[src/rtl/vga_box_renderer.sv]
// vga_box_renderer
// Pixel stage behind the h/v timing generator. Draws a solid box that bounces
// off the screen edges on a black background. The box moves once per frame and
// changes colour on every bounce. RGB and both syncs leave the block through the
// same two register stages, so they stay aligned.
// Optional feature: define VGA_BOX_BORDER_EN to add a 1-pixel white border
// around the visible area. The border has priority over the box.
module vga_box_renderer #(
  parameter int H_ACTIVE = 640,
  parameter int V_ACTIVE = 480,
  parameter int BOX_W    = 32,
  parameter int BOX_H    = 32,
  parameter int SPEED    = 2
) (
  input  logic        i_clk,
  input  logic        i_rst_n,
  input  logic [10:0] i_h_count,
  input  logic [9:0]  i_v_count,
  input  logic        i_valid_area,
  input  logic        i_h_sync,
  input  logic        i_v_sync,
  input  logic        i_freeze,
  output logic [3:0]  o_red,
  output logic [3:0]  o_green,
  output logic [3:0]  o_blue,
  output logic        o_h_sync,
  output logic        o_v_sync
);

  // Geometry constants. Edge tests are done on 12-bit unsigned sums so that
  // box_x+BOX_W+SPEED can never wrap.
  localparam logic [11:0] H_ACT12 = 12'(H_ACTIVE);
  localparam logic [11:0] V_ACT12 = 12'(V_ACTIVE);
  localparam logic [11:0] BOX_W12 = 12'(BOX_W);
  localparam logic [11:0] BOX_H12 = 12'(BOX_H);
  localparam logic [11:0] SPEED12 = 12'(SPEED);
  localparam logic [10:0] X_MAX   = 11'(H_ACTIVE - BOX_W);
  localparam logic [9:0]  Y_MAX   = 10'(V_ACTIVE - BOX_H);
  localparam logic [10:0] X_STEP  = 11'(SPEED);
  localparam logic [9:0]  Y_STEP  = 10'(SPEED);
  localparam logic [9:0]  V_TICK  = 10'(V_ACTIVE);

  typedef enum logic [1:0] {
    UP_LEFT    = 2'b00,
    UP_RIGHT   = 2'b01,
    DOWN_LEFT  = 2'b10,
    DOWN_RIGHT = 2'b11
  } dir_e;

  // Box state
  dir_e        dir_q, dir_d;
  logic [10:0] box_x_q, box_x_d;
  logic [9:0]  box_y_q, box_y_d;
  logic [2:0]  colour_q, colour_d;

  // Motion helpers
  logic        frame_tick;
  logic        moving_right, moving_down;
  logic        flip_x, flip_y;
  logic        right_next, down_next;

  // Pixel compare
  logic [11:0] h_ext, v_ext, x_ext, y_ext;
  logic        in_box;

  // Stage 1 registers
  logic        valid_q;
  logic        in_box_q;
  logic [2:0]  colour1_q;
  logic        h_sync1_q, v_sync1_q;

  // Stage 2 registers
  logic [11:0] rgb_q, rgb_d;
  logic        h_sync2_q, v_sync2_q;

  assign h_ext = {1'b0, i_h_count};
  assign v_ext = {2'b00, i_v_count};
  assign x_ext = {1'b0, box_x_q};
  assign y_ext = {2'b00, box_y_q};

  // The first pixel of vertical blanking; the box only moves here, so it
  // never tears mid-frame.
  assign frame_tick = (i_h_count == 11'd0) && (i_v_count == V_TICK);

  assign in_box = (h_ext >= x_ext) && (h_ext < (x_ext + BOX_W12)) &&
                  (v_ext >= y_ext) && (v_ext < (y_ext + BOX_H12));

  assign moving_right = (dir_q == UP_RIGHT) || (dir_q == DOWN_RIGHT);
  assign moving_down  = (dir_q == DOWN_LEFT) || (dir_q == DOWN_RIGHT);

  // Next position, direction and colour; both axes are resolved independently
  // so a corner hit flips both but bumps the colour only once.
  always_comb begin
    box_x_d    = box_x_q;
    box_y_d    = box_y_q;
    dir_d      = dir_q;
    colour_d   = colour_q;
    flip_x     = 1'b0;
    flip_y     = 1'b0;
    right_next = moving_right;
    down_next  = moving_down;

    if (frame_tick && !i_freeze) begin
      if (moving_right) begin
        if ((x_ext + BOX_W12 + SPEED12) >= H_ACT12) begin
          box_x_d = X_MAX;
          flip_x  = 1'b1;
        end else begin
          box_x_d = box_x_q + X_STEP;
        end
      end else begin
        if (x_ext <= SPEED12) begin
          box_x_d = 11'd0;
          flip_x  = 1'b1;
        end else begin
          box_x_d = box_x_q - X_STEP;
        end
      end

      if (moving_down) begin
        if ((y_ext + BOX_H12 + SPEED12) >= V_ACT12) begin
          box_y_d = Y_MAX;
          flip_y  = 1'b1;
        end else begin
          box_y_d = box_y_q + Y_STEP;
        end
      end else begin
        if (y_ext <= SPEED12) begin
          box_y_d = 10'd0;
          flip_y  = 1'b1;
        end else begin
          box_y_d = box_y_q - Y_STEP;
        end
      end

      right_next = moving_right ^ flip_x;
      down_next  = moving_down ^ flip_y;

      case ({down_next, right_next})
        2'b00:   dir_d = UP_LEFT;
        2'b01:   dir_d = UP_RIGHT;
        2'b10:   dir_d = DOWN_LEFT;
        default: dir_d = DOWN_RIGHT;
      endcase

      // Colour cycles 1..7, skipping black so the box stays visible.
      if (flip_x || flip_y) begin
        colour_d = (colour_q == 3'b111) ? 3'b001 : (colour_q + 3'd1);
      end
    end
  end

  // Box state register
  always_ff @(posedge i_clk or negedge i_rst_n) begin
    if (!i_rst_n) begin
      dir_q    <= DOWN_RIGHT;
      box_x_q  <= 11'd0;
      box_y_q  <= 10'd0;
      colour_q <= 3'b001;
    end else begin
      dir_q    <= dir_d;
      box_x_q  <= box_x_d;
      box_y_q  <= box_y_d;
      colour_q <= colour_d;
    end
  end

  // Stage 1: capture visibility, box hit, colour and syncs for this pixel
  always_ff @(posedge i_clk or negedge i_rst_n) begin
    if (!i_rst_n) begin
      valid_q   <= 1'b0;
      in_box_q  <= 1'b0;
      colour1_q <= 3'b001;
      h_sync1_q <= 1'b1;
      v_sync1_q <= 1'b1;
    end else begin
      valid_q   <= i_valid_area;
      in_box_q  <= in_box;
      colour1_q <= colour_q;
      h_sync1_q <= i_h_sync;
      v_sync1_q <= i_v_sync;
    end
  end

`ifdef VGA_BOX_BORDER_EN
  localparam logic [10:0] H_LAST = 11'(H_ACTIVE - 1);
  localparam logic [9:0]  V_LAST = 10'(V_ACTIVE - 1);

  logic on_border;
  logic border_q;

  assign on_border = (i_h_count == 11'd0) || (i_h_count == H_LAST) ||
                     (i_v_count == 10'd0) || (i_v_count == V_LAST);

  // Stage 1 border flag travels alongside the box hit
  always_ff @(posedge i_clk or negedge i_rst_n) begin
    if (!i_rst_n) begin
      border_q <= 1'b0;
    end else begin
      border_q <= on_border;
    end
  end
`endif

  // Pixel colour selection; border (when built in) overrides the box
  always_comb begin
    rgb_d = 12'h000;
    if (valid_q && in_box_q) begin
      rgb_d = {{4{colour1_q[2]}}, {4{colour1_q[1]}}, {4{colour1_q[0]}}};
    end
`ifdef VGA_BOX_BORDER_EN
    if (valid_q && border_q) begin
      rgb_d = 12'hFFF;
    end
`endif
  end

  // Stage 2: output registers for RGB and the re-timed syncs
  always_ff @(posedge i_clk or negedge i_rst_n) begin
    if (!i_rst_n) begin
      rgb_q     <= 12'h000;
      h_sync2_q <= 1'b1;
      v_sync2_q <= 1'b1;
    end else begin
      rgb_q     <= rgb_d;
      h_sync2_q <= h_sync1_q;
      v_sync2_q <= v_sync1_q;
    end
  end

  assign o_red    = rgb_q[11:8];
  assign o_green  = rgb_q[7:4];
  assign o_blue   = rgb_q[3:0];
  assign o_h_sync = h_sync2_q;
  assign o_v_sync = v_sync2_q;

endmodule
[config.mk]
export PLATFORM = asap7
export DESIGN_NAME = vga_box_renderer
export DESIGN_NICKNAME = d
export VERILOG_FILES = /design/src/rtl/vga_box_renderer.sv
export SDC_FILE = /design/constraint.sdc
export NUM_CORES = 1
export LEC_CHECK = 0
export BUFFER_PORTS_ARGS = -buffer_cell BUFx2_ASAP7_75t_R
export CAP_MARGIN = 25
export CORE_UTILIZATION = 50
export CORNER = TC
export CTS_BUF_LIST = BUFx8_ASAP7_75t_R
export CTS_CLUSTER_DIAMETER = 20
export DETAILED_ROUTE_END_ITERATION = 7
export PLACE_DENSITY = 0.83
export SYNTH_ARGS = -nofsm -noshare
export SYNTH_HDL_FRONTEND = slang
export SYNTH_SLANG_ARGS = --single-unit
export TNS_END_PERCENT = 30
[constraint.sdc]
# times in ps, capacitances in fF
create_clock -name i_clk -period 455 [get_ports i_clk]
set_input_delay 22.75 -clock i_clk [delete_from_list [all_inputs] [get_ports i_clk]]
set_output_delay 22.75 -clock i_clk [all_outputs]
set_load 0.5 [all_outputs]
==> flow_metrics.env, run 1 <==
export IMPL_core_area_um2=95.00
export IMPL_power_combinational_fraction_pct=16.1
export IMPL_power_density_nw_per_um2=3083
export IMPL_maximum_number_of_pins_on_one_net_before_global_route_repair=37
export IMPL_final_critical_path_setup_slack_ps=106.6
export IMPL_max_clock_path_buffers=2
export IMPL_numPortBuffers=40
export IMPL_start_util_pct=50.55
export IMPL_power_sequential_fraction_pct=37.6
export IMPL_timing_max_cap_violations=0
export IMPL_setup_violations=0
export IMPL_num_vias=3860
export IMPL_min_path_type="in -> async"
export IMPL_die_width_um=11.80
export IMPL_final_seq_area_um2=13.65
export IMPL_worst_path_max_fanout=18
export IMPL_detail_route_antenna_nets=0
export IMPL_worst_ir_drop_vdd_mv=1.597
export IMPL_cts_num_sinks=36
export IMPL_p_leak_nw=42.19
export IMPL_outcome="finished clean"
export IMPL_grt_setup_unrepaired="no"
export IMPL_critical_path_class="reg -> reg"
export IMPL_worst_ep_arrival_time_ps=378
export IMPL_number_of_rows_in_the_core_area=36
export IMPL_drt_pre_antenna_iters=4
export IMPL_synth_distinct_cells=44
export IMPL_power_switching_mw=0.05024
export IMPL_crit_path_start_kind="flop"
export IMPL_postCtsSetupBuffers=0
export IMPL_max_freq_mhz=2870
export IMPL_detailedPlacementHpwl_um=729.6
export IMPL_totalNegativeSetupSlack_ps=0
export IMPL_finalCriticalPeriod_ps=348.4
export IMPL_seq_area_frac_synth_pct=28.42
export IMPL_power_frac_clock_pct=46.3
export IMPL_fillCellCount=506
export IMPL_nNetsFinal=461
export IMPL_routed_wire_length_per_instance_um=1.935
export IMPL_place_gp_congestion=0.5576
export IMPL_io_pins=41
export IMPL_total_routing_usage_gr_pct=8.570
export IMPL_period_share_pct=76.57
export IMPL_wl_um=981
export IMPL_die_height_um=11.80
export IMPL_avgSynthCellArea_um2=0.1257
export IMPL_synthToLayoutAreaGrowth_pct=10.44
export IMPL_critPathRequiredTime_ps=484
export IMPL_multi_input_area_um2=29.22
export IMPL_cts_bufs_inserted=5
export IMPL_syn_cell_area_um2=48.03
export IMPL_post_place_worst_slack_ps=105.8
export IMPL_hold_viol=0
export IMPL_worst_slew_margin_rel_pct=44.86
export IMPL_warnings_from_yosys=1
export IMPL_maxSlewViolCount=0
export IMPL_grt_first_pass_wirelength_um=1603
export IMPL_grt_pass1_vias=3551
export IMPL_fp_dieArea_um2=139.2
export IMPL_clock_skew_final_ps=1.954
export IMPL_drc_errors=0
export IMPL_grt_remaining_overflow=0
export IMPL_detail_routed_via_count_per_cell=7.613
export IMPL_path_clk_slew_ps=16
export IMPL_drive_gt1_share_pct=32.18
export IMPL_max_slew_worst_pin_slew_ps=176.4
export IMPL_tritoncts_clock_tree="done"
export IMPL_clock_root_buffer="BUFx8"
export IMPL_worst_setup_path_end_kind="flop"
export IMPL_n_antenna_cell=0
export IMPL_internal_power_mw=0.1132
export IMPL_switching_share_pct=30.72
export IMPL_synth_cells=382
export IMPL_instances_no_fill=507
export IMPL_numPlacedInstances=493
export IMPL_cts_htree_levels=2
export IMPL_worstSkewPairLatency_ps=47
export IMPL_initialDrtViolationCount=101
export IMPL_ys_ff_latch=36
-- Yosys cell counts --
cell         instances  area [um2]
AND2x2              16       1.400
AND3x1              18       1.575
AND4x1               9      0.9185
AND5x1               3      0.3499
AO211x2              3      0.6998
AO21x1              32       2.799
AO21x2               2      0.2041
AO221x1              4      0.5832
AO221x2              1      0.1604
AO222x2              1      0.1750
AO22x1               9       1.181
AO22x2               1      0.1458
AO32x1              11       1.283
AOI211x1             4      0.6998
AOI21x1             13       1.516
AOI221x1             2      0.4082
AOI22x1              2      0.2916
BUFx2               22       1.604
BUFx3                8      0.6998
BUFx4f               4      0.4666
BUFx6f               2      0.2916
DFFASRHQNx1         36       13.65
INVx1               47       2.056
MAJx2                3      0.3937
NAND2x1             12       1.050
NOR2x1              10      0.8748
NOR2x2               1      0.1458
NOR3x1               1      0.1604
OA211x2             14       1.633
OA21x2              13       1.327
OA22x2               6      0.8748
OA31x2               1      0.2187
OAI21x1             10       1.166
OAI22x1              4      0.5832
OR2x2                9      0.7873
OR2x6                1      0.1750
OR3x1               15       1.312
OR4x1               12       1.225
OR4x2                1      0.1166
OR5x1                3      0.3499
TIEHIx1              1     0.04374
XNOR2x1              2      0.3499
XNOR2x2              9       1.443
XOR2x2               4      0.6415
-- cells by family after synthesis --
family                   synth area share (%)
flip-flops                              28.42
adder cells (fa/ha/maj)                0.8197
buffers and inverters                   10.66
AND/OR/NAND/NOR                         21.74
XOR/XNOR                                5.070
other                                 0.09107
AO/OA/AOI/OAI                           33.21
-- worst max-delay path, stage by stage (launching register included) --
cell and delay [ps]:
DFFASRHQNx1 113, OR3x1 54, NOR2x1 26, AO211x2 39
AO21x1 35, AO211x2 39, XNOR2x1 21
-- layout make-up --
cell class / instances / share of cell area (%)
Sequential cell: 36 / 25.73
Inverter: 47 / 3.876
Clock buffer: 5 / 1.649
Timing Repair Buffer: 46 / 6.322
Clock inverter: 3 / 0.4123
Tap cell: 72 / 3.958
Tie cell: 36 / 2.969
Multi-Input combinational cell: 262 / 55.09
-- layer usage --
metal	up-vias	GRT usage (%)	wire, um
M1	1442	-	-
M2	2131	19.28	341
M3	248	18.93	524
M4	39	1.745	89
M5	0	1.416	26
M6	0	0	0
M7	-	0	0
-- worst paths after layout --
check	startpoint	endpoint	slack (ps)	cells past startpoint
min in group i_clk	i_h_sync	h_sync1_q	9	3
worst min register to register	h_sync1_q	o_h_sync	47	1
worst min-delay path	i_rst_n	rgb_q[10]	3	1
worst max-delay path	box_x_q[5]	colour_q[2]	107	6
max in group asynchronous	i_rst_n	dir_q[0]	370	1
worst max register to register	box_x_q[5]	colour_q[2]	107	6
-- cell usage in the layout (no fill, tap or decap), drive strengths merged, types with 4 or more instances in the layout --
cell type,count
BUF,51
TIEHI,36
AO32,11
NAND2,12
OR4,13
OA211,14
OA22,6
XNOR2,11
OAI22,4
AND2,16
AO21,34
OR3,15
NOR2,11
AO22,10
OR2,10
AND4,9
XOR2,4
AO221,5
DFFASRHQN,36
AOI211,4
AOI21,13
AND3,18
INV,50
OAI21,10
OA21,13
-- state kept, by name, summed over array words and instances (netlist names), 2 cells and up --
| signal | flops |
|---|---|
| colour_q | 3 |
| colour1_q | 3 |
| rgb_q | 3 |
| dir_q | 2 |
| box_x_q | 10 |
| box_y_q | 9 |
-- stage by stage --
step                      total power, mW  cell area [um2]  util (%)  hold WS, ps
after floorplan                   0.07882            49.56         -       -3.918
after global placement            0.08790            51.51     54.22        28.19
after detailed placement          0.08818            51.51     54.22        28.28
after CTS                          0.1642            53.04     55.83        7.045
after global routing               0.1683            53.04     55.83        7.569
final                              0.1635            53.04     55.83        3.068
-- repair_timing --
| action | 4_1_cts | 5_1_grt |
|---|---|---|
| hold endpoints to repair | 3 | 0 |
| resized for setup | 0 | 0 |
| hold buffers | 6 | 0 |
-- power by group through the flow --
stage | clock, mW | sequential, mW | combinational [mW]
6_report | 0.0757 | 0.0615 | 0.0263
5_1_grt | 0.0791 | 0.0614 | 0.0278
4_1_cts | 0.0766 | 0.0615 | 0.0261
3_5_place_dp | 0 | 0.0630 | 0.0252
3_3_place_gp | 0 | 0.0629 | 0.0250
2_1_floorplan | 0 | 0.0629 | 0.0159
No activity file was read; power rests on OpenSTA's default activity.
==> run 2, diff against run 1 <==
--- a/config.mk
+++ b/config.mk
@@ -12,7 +12,7 @@
 export CTS_BUF_LIST = BUFx8_ASAP7_75t_R
 export CTS_CLUSTER_DIAMETER = 20
 export DETAILED_ROUTE_END_ITERATION = 7
-export PLACE_DENSITY = 0.83
+export PLACE_DENSITY = 0.86
 export SYNTH_ARGS = -nofsm -noshare
 export SYNTH_HDL_FRONTEND = slang
 export SYNTH_SLANG_ARGS = --single-unit
==> constraint.sdc (replaced) <==
# times in ps, capacitances in fF
create_clock -name i_clk -period 320 [get_ports i_clk]
set_input_delay 16 -clock i_clk [delete_from_list [all_inputs] [get_ports i_clk]]
set_output_delay 16 -clock i_clk [all_outputs]
set_load 0.5 [all_outputs]
==> run 2 against run 1 <==
The flow now finishes with violations (hold timing). Die area did not move. Sequential share of layout area down 1.2 points. Clock power rose by 49%. Combinational power is 43% higher. Total power increased by 45%. Sequential power increased by 42%. Flip-flop and latch count is the same. Critical endpoint is now in_box_q.
==> flow_metrics.env, run 2 (synthesis results as in run 1) <==
export IMPL_maximum_number_of_pins_on_one_net_before_global_route_repair=37
export IMPL_switching_share_pct=31.48
export IMPL_path_clk_slew_ps=17
export IMPL_power_frac_clock_pct=47.4
export IMPL_initialDrtViolationCount=151
export IMPL_num_vias=3888
export IMPL_cts_resized=0
export IMPL_grt_setup_unrepaired="no"
export IMPL_number_of_flip_flops_in_the_largest_register=10
export IMPL_worst_slew_margin_rel_pct=44.40
export IMPL_drc_errors=0
export IMPL_worst_ir_drop_vdd_mv=2.869
export IMPL_mostFrequentLayoutCell="INVx1"
export IMPL_tritoncts_clock_tree="done"
export IMPL_numPortBuffers=40
export IMPL_critical_path_top_delay_family="compound AO/OA/AOI/OAI gates"
export IMPL_p_leak_nw=48.25
export IMPL_timing_max_cap_violations=0
export IMPL_setup_violations=0
export IMPL_crit_cells=7
export IMPL_critical_path_class="reg -> reg"
export IMPL_critPathRequiredTime_ps=364
export IMPL_fin_total_pwr_mw=0.2374
export IMPL_synthToLayoutAreaGrowth_pct=15.85
export IMPL_totalNegativeSetupSlack_ps=0
export IMPL_max_freq_mhz=3246
export IMPL_period_share_pct=96.27
export IMPL_power_sequential_fraction_pct=36.8
export IMPL_path_cells="BUFx3 > OR2x2 > XNOR2x2 > AO32x1 > AO21x1 > OA211x2 > OA211x2"
export IMPL_detailedPlacementHpwl_um=781.2
export IMPL_r2r_cells=7
export IMPL_worst_path_max_fanout=9
export IMPL_detail_routed_via_count_per_cell=7.254
export IMPL_routed_wire_length_per_instance_um=1.860
export IMPL_detail_route_antenna_nets=0
export IMPL_finalCriticalPeriod_ps=308.1
export IMPL_cp_buffers_inverters=1
export IMPL_cp_slowest_stage_delay_ps=84
export IMPL_core_area_um2=95.00
export IMPL_critPathCapture="in_box_q"
export IMPL_internal_power_mw=0.1626
export IMPL_wirelength_m2_um=321
export IMPL_final_critical_path_setup_slack_ps=11.95
export IMPL_n_antenna_cell=0
export IMPL_cts_htree_levels=2
export IMPL_grt_use_m3_pct=20.52
export IMPL_maxSlewViolCount=0
export IMPL_crit_reg2reg_launch="box_x_q[5]"
export IMPL_drive_gt1_share_pct=36.42
export IMPL_layout_common_cells="INVx1 (47), BUFx2 (46), DFFASRHQNx1 (36), TIEHIx1 (36), AO21x1 (32)"
export IMPL_min_path_type="in -> async"
export IMPL_worst_ep_arrival_time_ps=353
export IMPL_dr_wl_m3_um=546
export IMPL_finalHoldWorstSlack_ps=-4.528
export IMPL_placed_cell_area_um2=54.05
export IMPL_groute_layer_m4_usage_pct=1.628
export IMPL_outcome="complete, but fails checks"
export IMPL_fin_util_pct=58.56
export IMPL_hold_viol=6
export IMPL_nNetsFinal=490
export IMPL_cts_num_sinks=36
export IMPL_failed_checks="hold timing"
export IMPL_die_width_um=11.80
export IMPL_start_util_pct=50.55
export IMPL_place_gp_congestion=0.5806
export IMPL_grt_pass1_vias=3736
export IMPL_critical_path_slowest_cell="DFFASRHQNx1"
export IMPL_timing_reg2reg_setup_slack_ps=12
export IMPL_max_clock_path_buffers=2
export IMPL_grt_first_pass_wirelength_um=1642
export IMPL_wl_um=997
export IMPL_m4_wirelength_um=103
export IMPL_post_place_worst_slack_ps=14.19
export IMPL_worstSkewPairLatency_ps=48
export IMPL_clock_root_buffer="BUFx8"
export IMPL_crit_path_start_kind="flop"
export IMPL_fp_dieArea_um2=139.2
export IMPL_worst_setup_path_end_kind="flop"
export IMPL_clock_skew_final_ps=2.718
export IMPL_number_of_rows_in_the_core_area=36
export IMPL_die_height_um=11.80
export IMPL_io_pins=41
export IMPL_power_combinational_fraction_pct=15.8
export IMPL_timing_critical_path_from="box_x_q[5]"
export IMPL_total_routing_usage_gr_pct=8.881
export IMPL_layout_cell_area_non_filler_um2=55.64
export IMPL_grt_util_m2_pct=18.88
export IMPL_grt_most_used_layer="M3"
export IMPL_max_slew_worst_pin_slew_ps=177.9
export IMPL_regMostFlops="box_x_q"
export IMPL_worstReg2RegEnd="in_box_q"
export IMPL_instances_no_fill=536
export IMPL_power_density_nw_per_um2=4266
export IMPL_power_switching_mw=0.07473
export IMPL_cts_bufs_inserted=5
export IMPL_top_regs="box_x_q: 10 flops, box_y_q: 9 flops"
export IMPL_grt_remaining_overflow=0
export IMPL_numPlacedInstances=522
export IMPL_crit_path_frequent_cell="OA211x2"
export IMPL_drt_pre_antenna_iters=4
run 2: cell type report:
cell class / count / area [um2]
clock inverter: 3 / 0.2770
tap: 72 / 2.100
clock buffer: 5 / 0.8748
inverter: 47 / 2.056
fill: 511 / 39.37
multi-input combinational: 262 / 29.22
tie: 36 / 1.575
sequential: 36 / 13.65
timing repair buffer: 75 / 5.890
run 2: routing by layer:
metal | part of all wire, % | vias to the layer above
M7 | 0 | -
M6 | 0 | 0
M5 | 2.5 | 0
M4 | 10 | 36
M3 | 55 | 283
M2 | 32 | 2070
M1 | - | 1499
run 2: timing repair:
action,CTS,global route
endpoints found under the hold margin,3,0
setup buffers,0,0
hold buffers,6,0
run 2: worst min-delay path by stage:
stage,end,slack [ps],start,depth (start not counted)
2_1_floorplan,colour1_q[0],-11,i_rst_n,0
3_3_place_gp,h_sync1_q,21,i_h_sync,1
3_5_place_dp,v_sync1_q,22,i_v_sync,1
4_1_cts,box_x_q[7],0.3,i_rst_n,1
5_1_grt,h_sync1_q,2,i_h_sync,3
6_report,box_x_q[5],-5,i_rst_n,1
run 2: power groups by stage:
stage	clock network, mW	registers, mW	logic [mW]
finish	0.113	0.0873	0.0375
global route	0.117	0.0873	0.0398
CTS	0.113	0.0873	0.0373
detailed placement	0	0.0895	0.0360
global placement	0	0.0895	0.0355
floorplan	0	0.0894	0.0226
==> run 3, diff against run 2 <==
--- a/config.mk
+++ b/config.mk
@@ -7,6 +7,7 @@
 export LEC_CHECK = 0
 export BUFFER_PORTS_ARGS = -buffer_cell BUFx2_ASAP7_75t_R
 export CAP_MARGIN = 25
+export CORE_ASPECT_RATIO = 0.6
 export CORE_UTILIZATION = 50
 export CORNER = TC
 export CTS_BUF_LIST = BUFx8_ASAP7_75t_R
==> run 3 against run 2 <==
The run now ends clean. Wire length up 8.1%. Combinational power grew 1%. Fmax down 0.39%. Clock skew up 0.26 ps. Cell count decreased by 3.2%. Core utilization rose by 1.6 points. Highest routed layer unchanged.
==> flow_metrics.env, run 3 (synthesis results as in run 1) <==
export IMPL_timing_critical_path_from="box_x_q[7]"
export IMPL_grt_pass1_vias=3578
export IMPL_nNetsFinal=491
export IMPL_start_util_pct=52.36
export IMPL_totalNegativeSetupSlack_ps=0
export IMPL_crit_path_start_kind="flop"
export IMPL_die_height_um=9.591
export IMPL_max_slew_worst_pin_slew_ps=170.7
export IMPL_worst_ir_drop_vdd_mv=1.706
export IMPL_grt_first_pass_wirelength_um=1740
export IMPL_drc_errors=0
export IMPL_min_path_type="in -> reg"
export IMPL_mostFrequentLayoutCell="INVx1"
export IMPL_detail_route_antenna_nets=0
export IMPL_worst_slew_margin_rel_pct=46.66
export IMPL_grt_setup_unrepaired="no"
export IMPL_detail_routed_via_count_per_cell=7.921
export IMPL_maxSlewViolCount=0
export IMPL_wl_um=1078
export IMPL_numPortBuffers=40
export IMPL_tritoncts_clock_tree="done"
export IMPL_num_vias=4111
export IMPL_n_antenna_cell=0
export IMPL_clock_skew_final_ps=2.975
export IMPL_worst_ep_arrival_time_ps=338
export IMPL_die_width_um=14.65
export IMPL_cts_resized=0
export IMPL_max_clock_path_buffers=2
export IMPL_timing_reg2reg_setup_slack_ps=11
export IMPL_number_of_rows_in_the_core_area=27
export IMPL_cts_bufs_inserted=5
export IMPL_timing_max_cap_violations=0
export IMPL_fin_util_pct=60.20
export IMPL_worstSkewPairLatency_ps=49
export IMPL_path_clk_slew_ps=16
export IMPL_initialDrtViolationCount=138
export IMPL_core_area_um2=91.72
export IMPL_number_of_flip_flops_in_the_largest_register=10
export IMPL_layout_common_cells="INVx1 (48), BUFx2 (47), DFFASRHQNx1 (36), TIEHIx1 (36), AO21x1 (32)"
export IMPL_clock_root_buffer="BUFx8"
export IMPL_power_density_nw_per_um2=4335
export IMPL_top_regs="box_x_q: 10 flops, box_y_q: 9 flops"
export IMPL_max_freq_mhz=3234
export IMPL_worst_setup_path_end_kind="flop"
export IMPL_routed_wire_length_per_instance_um=2.077
export IMPL_outcome="finished clean"
export IMPL_final_critical_path_setup_slack_ps=10.75
export IMPL_drive_gt1_share_pct=36.34
export IMPL_cts_num_sinks=36
export IMPL_hold_viol=0
export IMPL_fp_dieArea_um2=140.5
export IMPL_crit_reg2reg_launch="box_x_q[7]"
export IMPL_finalCriticalPeriod_ps=309.3
export IMPL_maximum_number_of_pins_on_one_net_before_global_route_repair=37
export IMPL_period_share_pct=96.64
export IMPL_detailedPlacementHpwl_um=833.6
export IMPL_min_from="i_h_sync"
export IMPL_setup_violations=0
export IMPL_critical_path_class="reg -> reg"
export IMPL_critPathRequiredTime_ps=349
export IMPL_grt_remaining_overflow=0
export IMPL_cts_htree_levels=2
export IMPL_total_routing_usage_gr_pct=9.639
export IMPL_p_leak_nw=48.38
export IMPL_drt_pre_antenna_iters=3
export IMPL_regMostFlops="box_x_q"
export IMPL_post_place_worst_slack_ps=1.406
export IMPL_worst_path_max_fanout=8
export IMPL_place_gp_congestion=0.5964
export IMPL_synthToLayoutAreaGrowth_pct=14.97
export IMPL_io_pins=41
==> run 3: per-stage QoR <==
stage	instance area [um2]	power (mW)	instances	hold WS [ps]
floorplan	49.56	0.1121	417	-10.67
global placement	53.17	0.1250	500	21.51
detailed placement	53.17	0.1255	500	21.50
CTS	54.86	0.2397	515	2.721
global route	55.21	0.2463	519	2.623
finish	55.21	0.2393	519	3.149
==> run 3: area by class of cell <==
| cell class | count | area, um2 |
|---|---|---|
| Fill cell | 457 | 36.51 |
| Multi-Input combinational cell | 262 | 29.22 |
| Sequential cell | 36 | 13.65 |
| Timing Repair Buffer | 76 | 5.963 |
| Inverter | 47 | 2.056 |
| Tap cell | 54 | 1.575 |
| Tie cell | 36 | 1.575 |
| Clock buffer | 6 | 1.050 |
| Clock inverter | 2 | 0.1312 |
==> run 3: worst max-delay path: stages (launching register included) <==
cell         delay (ps)
DFFASRHQNx1          83
OR3x1                47
NOR2x1               27
AO211x2              38
AO21x1               33
AO211x2              38
XNOR2x1              21
==> run 3: timing repair <==
item                                   4_1_cts  5_1_grt
setup endpoints to repair                    0        1
hold buffers                                 7        0
setup buffers                                0        4
endpoints found under the hold margin        9        0
==> run 3: path summary, 6_finish.rpt <==
check | to | cells past startpoint
setup / recovery | colour_q[2] | 6
hold / removal | h_sync1_q | 3
setup reg to reg | colour_q[2] | 6
hold reg to reg | o_h_sync | 1
max in group asynchronous | dir_q[1] | 2
min in group asynchronous | rgb_q[7] | 2
==> run 3: power by group <==
group          total, mW  leakage [nW]  switching [mW]  internal, mW
clock network      0.114          1.56          0.0484        0.0656
registers         0.0874          5.79        0.000383        0.0870
logic             0.0379          41.0          0.0204        0.0174
==> run 3: per-layer routing <==
metal  GRT usage, %  routed length, um  vias to the layer above
M1                -                  -                     1501
M2            23.76                384                     2162
M3            17.56                470                      432
M4            4.350                212                       16
M5            1.362                 11                        0
M6                0                  0                        0
M7                0                  0                        -
